===== src/rtl/des_pkg.sv =====
// Shared definitions for the DES key schedule.
//   PC1         : permuted choice 1, 56 entries of DES bit numbers (1 = key MSB)
//   PC2         : permuted choice 2, 48 entries of C||D bit numbers (1 = C MSB)
//   SHIFT_SCHED : bit (i-1) set when round i rotates by one place, otherwise by two
//   rk_t        : one 48-bit round key
//   ks_state_t  : key schedule controller state
package des_pkg;

  localparam int ROUNDS = 16;
  localparam int RK_W   = 48;
  localparam int KEY_W  = 64;
  localparam int CD_W   = 56;
  localparam int HALF_W = 28;

  typedef logic [RK_W-1:0] rk_t;

  typedef enum logic [1:0] {
    IDLE,
    GEN,
    DONE
  } ks_state_t;

  localparam int PC1 [CD_W] = '{
    57, 49, 41, 33, 25, 17,  9,
     1, 58, 50, 42, 34, 26, 18,
    10,  2, 59, 51, 43, 35, 27,
    19, 11,  3, 60, 52, 44, 36,
    63, 55, 47, 39, 31, 23, 15,
     7, 62, 54, 46, 38, 30, 22,
    14,  6, 61, 53, 45, 37, 29,
    21, 13,  5, 28, 20, 12,  4
  };

  localparam int PC2 [RK_W] = '{
    14, 17, 11, 24,  1,  5,
     3, 28, 15,  6, 21, 10,
    23, 19, 12,  4, 26,  8,
    16,  7, 27, 20, 13,  2,
    41, 52, 31, 37, 47, 55,
    30, 40, 51, 45, 33, 48,
    44, 49, 39, 56, 34, 53,
    46, 42, 50, 36, 29, 32
  };

  // Rounds 1, 2, 9 and 16 rotate by one place.
  localparam logic [ROUNDS-1:0] SHIFT_SCHED = 16'h8103;

  // Left rotate of a 28-bit half; the MSB holds the lowest DES bit number,
  // so a left rotate moves DES bit 2 into position 1.
  function automatic logic [HALF_W-1:0] rotl(input logic [HALF_W-1:0] v,
                                             input logic              single);
    return single ? {v[HALF_W-2:0], v[HALF_W-1]}
                  : {v[HALF_W-3:0], v[HALF_W-1:HALF_W-2]};
  endfunction

endpackage


===== src/rtl/des_pc2.sv =====
// Permuted choice 2: selects 48 of the 56 rotated C||D bits as one round key.
//   cd_i : {C, D}, bit 55 = C||D bit 1
//   rk_o : round key, bit 47 = round key bit 1
module des_pc2
  import des_pkg::*;
(
  input  logic [55:0] cd_i,
  output logic [47:0] rk_o
);

  for (genvar j = 0; j < RK_W; j++) begin : g_pc2
    assign rk_o[RK_W-1-j] = cd_i[CD_W-PC2[j]];
  end

endmodule


===== src/rtl/des_key_schedule.sv =====
// Iterative DES key schedule: one round key per cycle, full set held stable.
//   clk, rst    : clock, asynchronous active-high reset
//   key_valid   : key_in/decrypt valid, accepted while key_ready is high
//   key_in      : 64-bit DES key, bit 63 = DES bit 1, parity bits ignored
//   decrypt     : 0 = slot r1 holds K1, 1 = slot r1 holds K16
//   key_ready   : a new key can be accepted (IDLE or DONE)
//   keys_ready  : round_keys complete, held until the next accept
//   round_keys  : {r1, ..., r16}, r1 in [767:720]
module des_key_schedule
  import des_pkg::*;
(
  input  logic         clk,
  input  logic         rst,
  input  logic         key_valid,
  input  logic [63:0]  key_in,
  input  logic         decrypt,
  output logic         key_ready,
  output logic         keys_ready,
  output logic [767:0] round_keys
);

  ks_state_t         state_q, state_d;
  logic [3:0]        cnt_q, cnt_d;
  logic [HALF_W-1:0] c_q, c_d, d_q, d_d;
  logic [HALF_W-1:0] c_rot, d_rot;
  logic              dec_q, dec_d;
  logic              keys_ready_q, keys_ready_d;
  logic [CD_W-1:0]   cd_pc1;
  rk_t               rk_new;
  rk_t               rk_q [ROUNDS];
  logic              accept;
  logic              rk_we;
  logic [3:0]        rk_idx;
  logic              unused_parity;

  // PC-1 drops the eight parity bits (DES bits 8, 16, ..., 64).
  for (genvar j = 0; j < CD_W; j++) begin : g_pc1
    assign cd_pc1[CD_W-1-j] = key_in[KEY_W-PC1[j]];
  end
  assign unused_parity = ^{key_in[56], key_in[48], key_in[40], key_in[32],
                           key_in[24], key_in[16], key_in[8],  key_in[0]};

  // Rotate and PC-2 are both combinational, so the key for round cnt_q+1
  // is ready to be stored at the end of the current cycle.
  assign c_rot = rotl(c_q, SHIFT_SCHED[cnt_q]);
  assign d_rot = rotl(d_q, SHIFT_SCHED[cnt_q]);

  des_pc2 u_pc2 (
    .cd_i ({c_rot, d_rot}),
    .rk_o (rk_new)
  );

  assign key_ready  = (state_q != GEN);
  assign accept     = key_valid & key_ready;
  assign keys_ready = keys_ready_q;
  assign rk_idx     = dec_q ? (4'(ROUNDS-1) - cnt_q) : cnt_q;

  // NOTE: every signal assigned here gets a default first, so no path leaves
  // it unassigned and no latch is inferred.
  always_comb begin
    state_d      = state_q;
    cnt_d        = cnt_q;
    c_d          = c_q;
    d_d          = d_q;
    dec_d        = dec_q;
    keys_ready_d = keys_ready_q;
    rk_we        = 1'b0;
    unique case (state_q)
      IDLE, DONE: begin
        if (accept) begin
          state_d      = GEN;
          cnt_d        = '0;
          c_d          = cd_pc1[CD_W-1:HALF_W];
          d_d          = cd_pc1[HALF_W-1:0];
          dec_d        = decrypt;
          keys_ready_d = 1'b0;
        end
      end
      GEN: begin
        rk_we = 1'b1;
        c_d   = c_rot;
        d_d   = d_rot;
        cnt_d = cnt_q + 4'd1;
        // Sixteen rotations total 28 places, so C/D need no correction here.
        if (cnt_q == 4'(ROUNDS-1)) begin
          state_d      = DONE;
          keys_ready_d = 1'b1;
        end
      end
      default: state_d = IDLE;
    endcase
  end

  // NOTE: sequential state uses non-blocking assignments so every register
  // samples the pre-edge values, independent of statement order.
  always_ff @(posedge clk or posedge rst) begin
    if (rst) begin
      state_q      <= IDLE;
      cnt_q        <= '0;
      c_q          <= '0;
      d_q          <= '0;
      dec_q        <= 1'b0;
      keys_ready_q <= 1'b0;
    end else begin
      state_q      <= state_d;
      cnt_q        <= cnt_d;
      c_q          <= c_d;
      d_q          <= d_d;
      dec_q        <= dec_d;
      keys_ready_q <= keys_ready_d;
    end
  end

  // NOTE: the round-key store is reset, unlike a typical RAM, because a reset
  // mid-generation must not leave partial keys visible to the datapath.
  always_ff @(posedge clk or posedge rst) begin
    if (rst) begin
      for (int s = 0; s < ROUNDS; s++) rk_q[s] <= '0;
    end else if (rk_we) begin
      rk_q[rk_idx] <= rk_new;
    end
  end

  for (genvar s = 0; s < ROUNDS; s++) begin : g_out
    assign round_keys[RK_W*(ROUNDS-s)-1 -: RK_W] = rk_q[s];
  end

endmodule

===== config.mk =====
export PLATFORM = ihp-sg13g2
export DESIGN_NAME = des_key_schedule
export DESIGN_NICKNAME = d
export VERILOG_FILES = /design/src/rtl/des_pkg.sv /design/src/rtl/des_pc2.sv /design/src/rtl/des_key_schedule.sv
export SDC_FILE = /design/constraint.sdc
export NUM_CORES = 1
export LEC_CHECK = 0
export BUFFER_PORTS_ARGS = -buffer_cell sg13g2_buf_2
export CAP_MARGIN = 20
export CORE_MARGIN = 17
export CORE_UTILIZATION = 42
export CTS_CLUSTER_DIAMETER = 60
export DETAILED_ROUTE_END_ITERATION = 12
export PLACE_DENSITY = 0.7
export SETUP_SLACK_MARGIN = 0.15
export SLEW_MARGIN = 20
export SYNTH_ARGS = -nofsm -noshare
export SYNTH_HDL_FRONTEND = slang
export SYNTH_HIERARCHICAL = 1
export SYNTH_SLANG_ARGS = --single-unit

===== constraint.sdc =====
create_clock -name clk -period 20.7 [get_ports clk]
set_clock_uncertainty 0.2 [all_clocks]
set_input_delay 6.21 -clock clk [delete_from_list [all_inputs] [get_ports clk]]
set_output_delay 6.21 -clock clk [all_outputs]
set_load 0.05 [all_outputs]

==> impl_metrics.toml, run 1 <==
[worst_setup_path]
rr_startpoint = "cnt_q[3]"
setup.reg_to_reg.worst_slack_ns = 17.76
critical_path.endpoint = "round_keys[105]"
crit-reg2reg-capture = "round_keys[3]"
setup.worst_path.start_class = "input port"
worst-setup-path-type = "input port to asynchronous set/reset pin"
worst_setup_path_startpoint = "rst"
worstRegToRegCells = 8
crit_arrival_ns = 8.68
crit_path_end_kind = "asynchronous set/reset pin"
cp_max_fo = 8
crit_required_ns = 20.67

[timing]
max_slew_margin = 0.5408
report.final.hold_viol_count = 0
max_fanout_violation_count = 1
grt_setup_unrepaired = "no"
worst-slew-pin-transition_ns = 1.151
achievable-frequency_mhz = 114.8
final.setup.tns_ns = 0
timing.final.max_slew_violations = 0
setup_viol = 0
finalCritPeriodShare = 0.4208
period_minus_slack_ns = 8.711
postLayoutSetupSlackWorst_ns = 11.99
timing.hold.ws_ns = 0.1128

[global_route]
grt_antenna_before_repair = 1
grtUsageTotal = 0.1148
globalRouteOverflowTotal = 0
vias_in_the_first_global_route = 24940
grt_max_degree = 17
grt_pass1_wl_microns = 230300

[route]
total_drc_errors_in_the_routed_layout = 0
via_to_cell_ratio = 6.553
antenna_violating_nets_post_route = 0
drt_first_iter_violations = 1289
route.layer.metal2.wl_microns = 79090
detail_route.wirelength_microns = 166700
metal3_length_microns = 83470
metal4WireLength_microns = 4092
drtPass1Iterations = 5
detail_route.wl_per_cell_microns = 46.27
via_count = 23610

[power_and_ir_drop]
total_power_mw = 8.216
power_per_cell_area_nw_per_um2 = 106.5
power.static_leakage_nw = 5356
worst_ir_drop_vdd_uv = 1594

[layout]
fillers = 7933
syn2layout_area_growth_pct = 19.64
diodes = 0
final_common_cell = "sg13g2_dfrbpq_1"
drive_above_1_share = 0.2739
layout.cells.most_common_list = "sg13g2_dfrbpq_1 (832), sg13g2_buf_2 (829), sg13g2_mux2_1 (783)"
total_nets_final = 3652
final_area_sq_um = 77140

[clock_network]
quantity_of_hold_fixing_buffers_added_after_cts = 0
numCtsBuffers = 128
sinks_on_clock_net = 832
post_cts.repair.setup_buffers = 0
cts_tree = "built"
insertion_delay_to_the_later_sink_of_the_worst_skew_pair_ns = 0.36
max-clock-path-buffers = 3
gates_resized_cts_repair = 0
clk_transition_reported_paths_ns = 0.02
ctsHtreeMaxLevel = 4
clk_tree_root_cell = "sg13g2_buf_16"

[logic_synthesis]
mappedNetlistArea_sq_um = 64480
postSynthCellCount = 2535
syn-mean-instance-area_sq_um = 25.43
yosysWarnings = 4
net_count_synth = 2603

[status]
run_status = "finished, violations left"
violations = "fanout limit"

[floorplanning]
die-height_microns = 425.8
design.die.area_sq_um = 181300
die_w_microns = 425.8
num_io_pins = 838
initial_cell_density_of_the_core = 0.4233
taps = 0
placementRows = 103
floorplan.core_area_sq_um = 152300

[placement]
gpl.final_weighted_congestion = 0.6188
numPortBuffers = 829
place_area_sq_um = 70950
post-place-ws_ns = 11.62
hpwlAfterDp_microns = 133100

[hold_path]
worstHoldPathType = "flop to flop"

[run]
max_cap_violations = 0
==> worst min path at each step <==
stage | to | depth (start not counted) | slack, ns | from
2_1_floorplan | state_q[1] | 2 | 0.1 | state_q[1]
3_3_place_gp | round_keys[699] | 1 | 0.11 | round_keys[699]
3_5_place_dp | round_keys[765] | 1 | 0.11 | round_keys[765]
4_1_cts | round_keys[706] | 1 | 0.12 | round_keys[706]
5_1_grt | round_keys[109] | 1 | 0.12 | round_keys[109]
6_report | round_keys[706] | 1 | 0.11 | round_keys[706]
==> final cells by class <==
type | instances | area (sq um) | share of cell area
clock buffers | 137 | 6105 | 0.07914
clock inverters | 12 | 87.09 | 0.001129
inverters | 68 | 375.6 | 0.004869
multi-input cells | 1281 | 19070 | 0.2472
flip-flops and latches | 832 | 40760 | 0.5284
repair buffers | 1273 | 10740 | 0.1393
==> registers in the layout, summed over array words and instances (netlist names) <==
name,flops
cnt_q,4
d_q,28
keys_ready,1
dec_q,1
c_q,28
state_q,2
round_keys,768
==> critical path, stage by stage <==
cell,delay (ns)
sg13g2_buf_2,0.06
sg13g2_inv_2,0.07
sg13g2_buf_1,0.20
sg13g2_buf_1,0.22
sg13g2_buf_1,0.27
sg13g2_buf_1,0.25
sg13g2_buf_1,0.24
sg13g2_buf_1,0.23
sg13g2_buf_1,0.22
sg13g2_buf_1,0.19
sg13g2_buf_1,0.24
sg13g2_buf_1,0.28
==> per-layer routing <==
metal	global-route usage	vias to the layer above	share of wire
Metal5	0	-	0.00025
Metal4	0.001718	8	0.025
Metal3	0.2075	548	0.50
Metal2	0.2537	11490	0.47
Metal1	-	11560	-
==> where the power goes <==
group	total (mW)	switching [mW]	internal, mW
sequential	3.53	0.331	3.20
clock	1.43	0.483	0.945
combinational	3.25	2.20	1.04
total	8.22	3.02	5.19
==> per-stage QoR <==
stage | instances | util
after floorplan | 2535 | -
after global placement | 3454 | 0.4658
after detailed placement | 3454 | 0.4658
final | 3603 | 0.5065
after CTS | 3603 | 0.5065
after global routing | 3603 | 0.5065
Note: power is estimated with default switching activity, not from simulation.
==> run 2, diff against run 1 <==
--- a/config.mk
+++ b/config.mk
@@ -11,7 +11,7 @@
 export CORE_UTILIZATION = 42
 export CTS_CLUSTER_DIAMETER = 60
 export DETAILED_ROUTE_END_ITERATION = 12
-export PLACE_DENSITY = 0.7
+export PLACE_DENSITY = 0.68
 export SETUP_SLACK_MARGIN = 0.15
 export SLEW_MARGIN = 20
 export SYNTH_ARGS = -nofsm -noshare
==> constraint.sdc (replaced) <==
create_clock -name clk -period 8.5 [get_ports clk]
set_clock_uncertainty 0.2 [all_clocks]
set_input_delay 2.55 -clock clk [delete_from_list [all_inputs] [get_ports clk]]
set_output_delay 2.55 -clock clk [all_outputs]
set_load 0.05 [all_outputs]
==> run 2 against run 1 <==
The run still ends with fanout limit unresolved. Die area unchanged. Register-to-register slack lost 12 ns. Clock-buffer cell count up 49. Non-clock buffer count rose by 1. Critical path type unchanged. Critical endpoint is now round_keys[505]. Largest cell class unchanged.
==> impl_metrics.toml, run 2 (synthesis results as in run 1) <==
[layout]
total_nets_final = 3688
fillers = 7836
largest_register_ff_count = 768
layout.cells.most_common_list = "sg13g2_dfrbpq_1 (832), sg13g2_buf_2 (830), sg13g2_mux2_1 (783)"
diodes = 0
syn2layout_area_growth_pct = 23.09
final_area_sq_um = 79360
multi_input_comb_area_sq_um = 19070
drive_above_1_share = 0.2846
final_common_cell = "sg13g2_dfrbpq_1"
area.sequential_sq_um = 40760

[worst_setup_path]
timing.critical_path.mode_cell = "sg13g2_buf_1"
rr_startpoint = "cnt_q[1]"
crit_arrival_ns = 4.36
crit_family = "buffers and inverters"
setup.reg_to_reg.worst_slack_ns = 5.68
crit-reg2reg-capture = "round_keys[83]"
setup.worst_path.start_class = "input port"
cp.buffers_inverters = 9
cpMaxStageDelayCell = "sg13g2_buf_1"
cp_max_fo = 8
crit_required_ns = 8.53
crit_path_end_kind = "asynchronous set/reset pin"
worstRegToRegCells = 11
slowest_delay_ns = 0.28
path_cells = "buf_2 -> inv_4 -> buf_2 -> buf_1 -> buf_1 -> buf_1 -> buf_1 -> buf_1 -> buf_1"
worst-setup-path-type = "input port to asynchronous set/reset pin"

[route]
via_count = 23440
drtPass1Iterations = 5
via_to_cell_ratio = 6.416
detail_route.wirelength_microns = 168500
antenna_violating_nets_post_route = 0
total_drc_errors_in_the_routed_layout = 0
detail_route.wl_per_cell_microns = 46.11
drt_first_iter_violations = 1228

[clock_network]
quantity_of_hold_fixing_buffers_added_after_cts = 0
clk_tree_root_cell = "sg13g2_buf_16"
gates_resized_cts_repair = 0
post_cts.repair.setup_buffers = 0
insertion_delay_to_the_later_sink_of_the_worst_skew_pair_ns = 0.39
clk_transition_reported_paths_ns = 0.02
ctsHtreeMaxLevel = 5
cts_tree = "built"
max-clock-path-buffers = 4
numCtsBuffers = 163
sinks_on_clock_net = 832

[timing]
max_fanout_violation_count = 1
grt_setup_unrepaired = "no"
worst-slew-pin-transition_ns = 0.8639
final.setup.tns_ns = 0
finalCritPeriodShare = 0.5101
timing.final.max_slew_violations = 0
period_minus_slack_ns = 4.336
postLayoutSetupSlackWorst_ns = 4.164
setup_viol = 0
max_slew_margin = 0.6555
achievable-frequency_mhz = 230.6
report.final.hold_viol_count = 0

[power_and_ir_drop]
power_per_cell_area_nw_per_um2 = 264.7
worst_ir_drop_vdd_uv = 3555
power.static_leakage_nw = 5267

[floorplanning]
die-height_microns = 425.8
initial_cell_density_of_the_core = 0.4233
die_w_microns = 425.8
design.die.area_sq_um = 181300
placementRows = 103
num_io_pins = 838
taps = 0
floorplan.core_area_sq_um = 152300

[global_route]
grt_max_degree = 17
grt_pass1_wl_microns = 232400
globalRouteOverflowTotal = 0
vias_in_the_first_global_route = 24940
grt_antenna_before_repair = 5
grtUsageTotal = 0.1160

[hold_path]
timing.hold.worst_path_depth = 1
worstHoldPathType = "flop to flop"
worstHoldEndpoint = "round_keys[721]"
hold_start = "round_keys[721]"

[placement]
gpl.final_weighted_congestion = 0.6207
hpwlAfterDp_microns = 134700
numPortBuffers = 829
place_area_sq_um = 70960
post-place-ws_ns = 3.777

[status]
violations = "fanout limit"
run_status = "finished, violations left"

[run]
max_cap_violations = 0
-- run 2: changes by cell type in the layout (fill, tap and decap cells not counted) --
| cell | change |
|---|---|
| sg13g2_buf_16 | +48 |
| sg13g2_buf_2 | +1 |
| sg13g2_buf_8 | +1 |
| sg13g2_inv_1 | -2 |
| sg13g2_inv_2 | +3 |
-- run 2: worst reg2reg max path: cells and delay by family, from the launching register on --
kind            cells  stage delay [ns]
mux                 1             0.16
flops               1             0.20
buf+inv             8             1.69
simple gates        1             0.27
compound gates      1             0.19
-- run 2: routing by layer --
layer	routed length, microns	GRT usage
Metal5	50	0
Metal4	3556	0.002772
Metal3	83460	0.2072
Metal2	81430	0.2585
-- run 2: where the power goes --
part / total [mW] / internal [mW] / switching [mW]
registers: 8.64 / 7.80 / 0.831
clock network: 4.49 / 3.14 / 1.35
logic: 7.89 / 2.54 / 5.35
total: 21.0 / 13.5 / 7.53
-- run 2: how the worst max path moves through the flow --
stage,start,cells after the start,slack [ns],end
detailed placement,rst,9,3.78,round_keys[697]
finish,rst,9,4.16,round_keys[505]
CTS,rst,9,4.23,round_keys[697]
floorplan,rst,1,2.01,c_q[0]
global route,rst,9,4.14,round_keys[553]
global placement,rst,9,3.82,round_keys[697]
-- run 2: layout make-up --
type	count	share of cell area
clock buffers	186	0.1047
clock inverters	13	0.001189
inverters	68	0.004778
multi-input cells	1281	0.2403
flip-flops and latches	832	0.5136
repair buffers	1274	0.1355
-- run 2: stage by stage --
| step | util | power [mW] | std cells | hold slack, ns |
|---|---|---|---|---|
| after floorplan | - | 14.05 | 2535 | 0.09599 |
| after global placement | 0.4659 | 16.46 | 3455 | 0.1083 |
| after detailed placement | 0.4659 | 16.54 | 3455 | 0.1088 |
| after CTS | 0.5211 | 21.02 | 3654 | 0.1161 |
| after global routing | 0.5211 | 21.71 | 3654 | 0.1197 |
| final | 0.5211 | 21.01 | 3654 | 0.1126 |
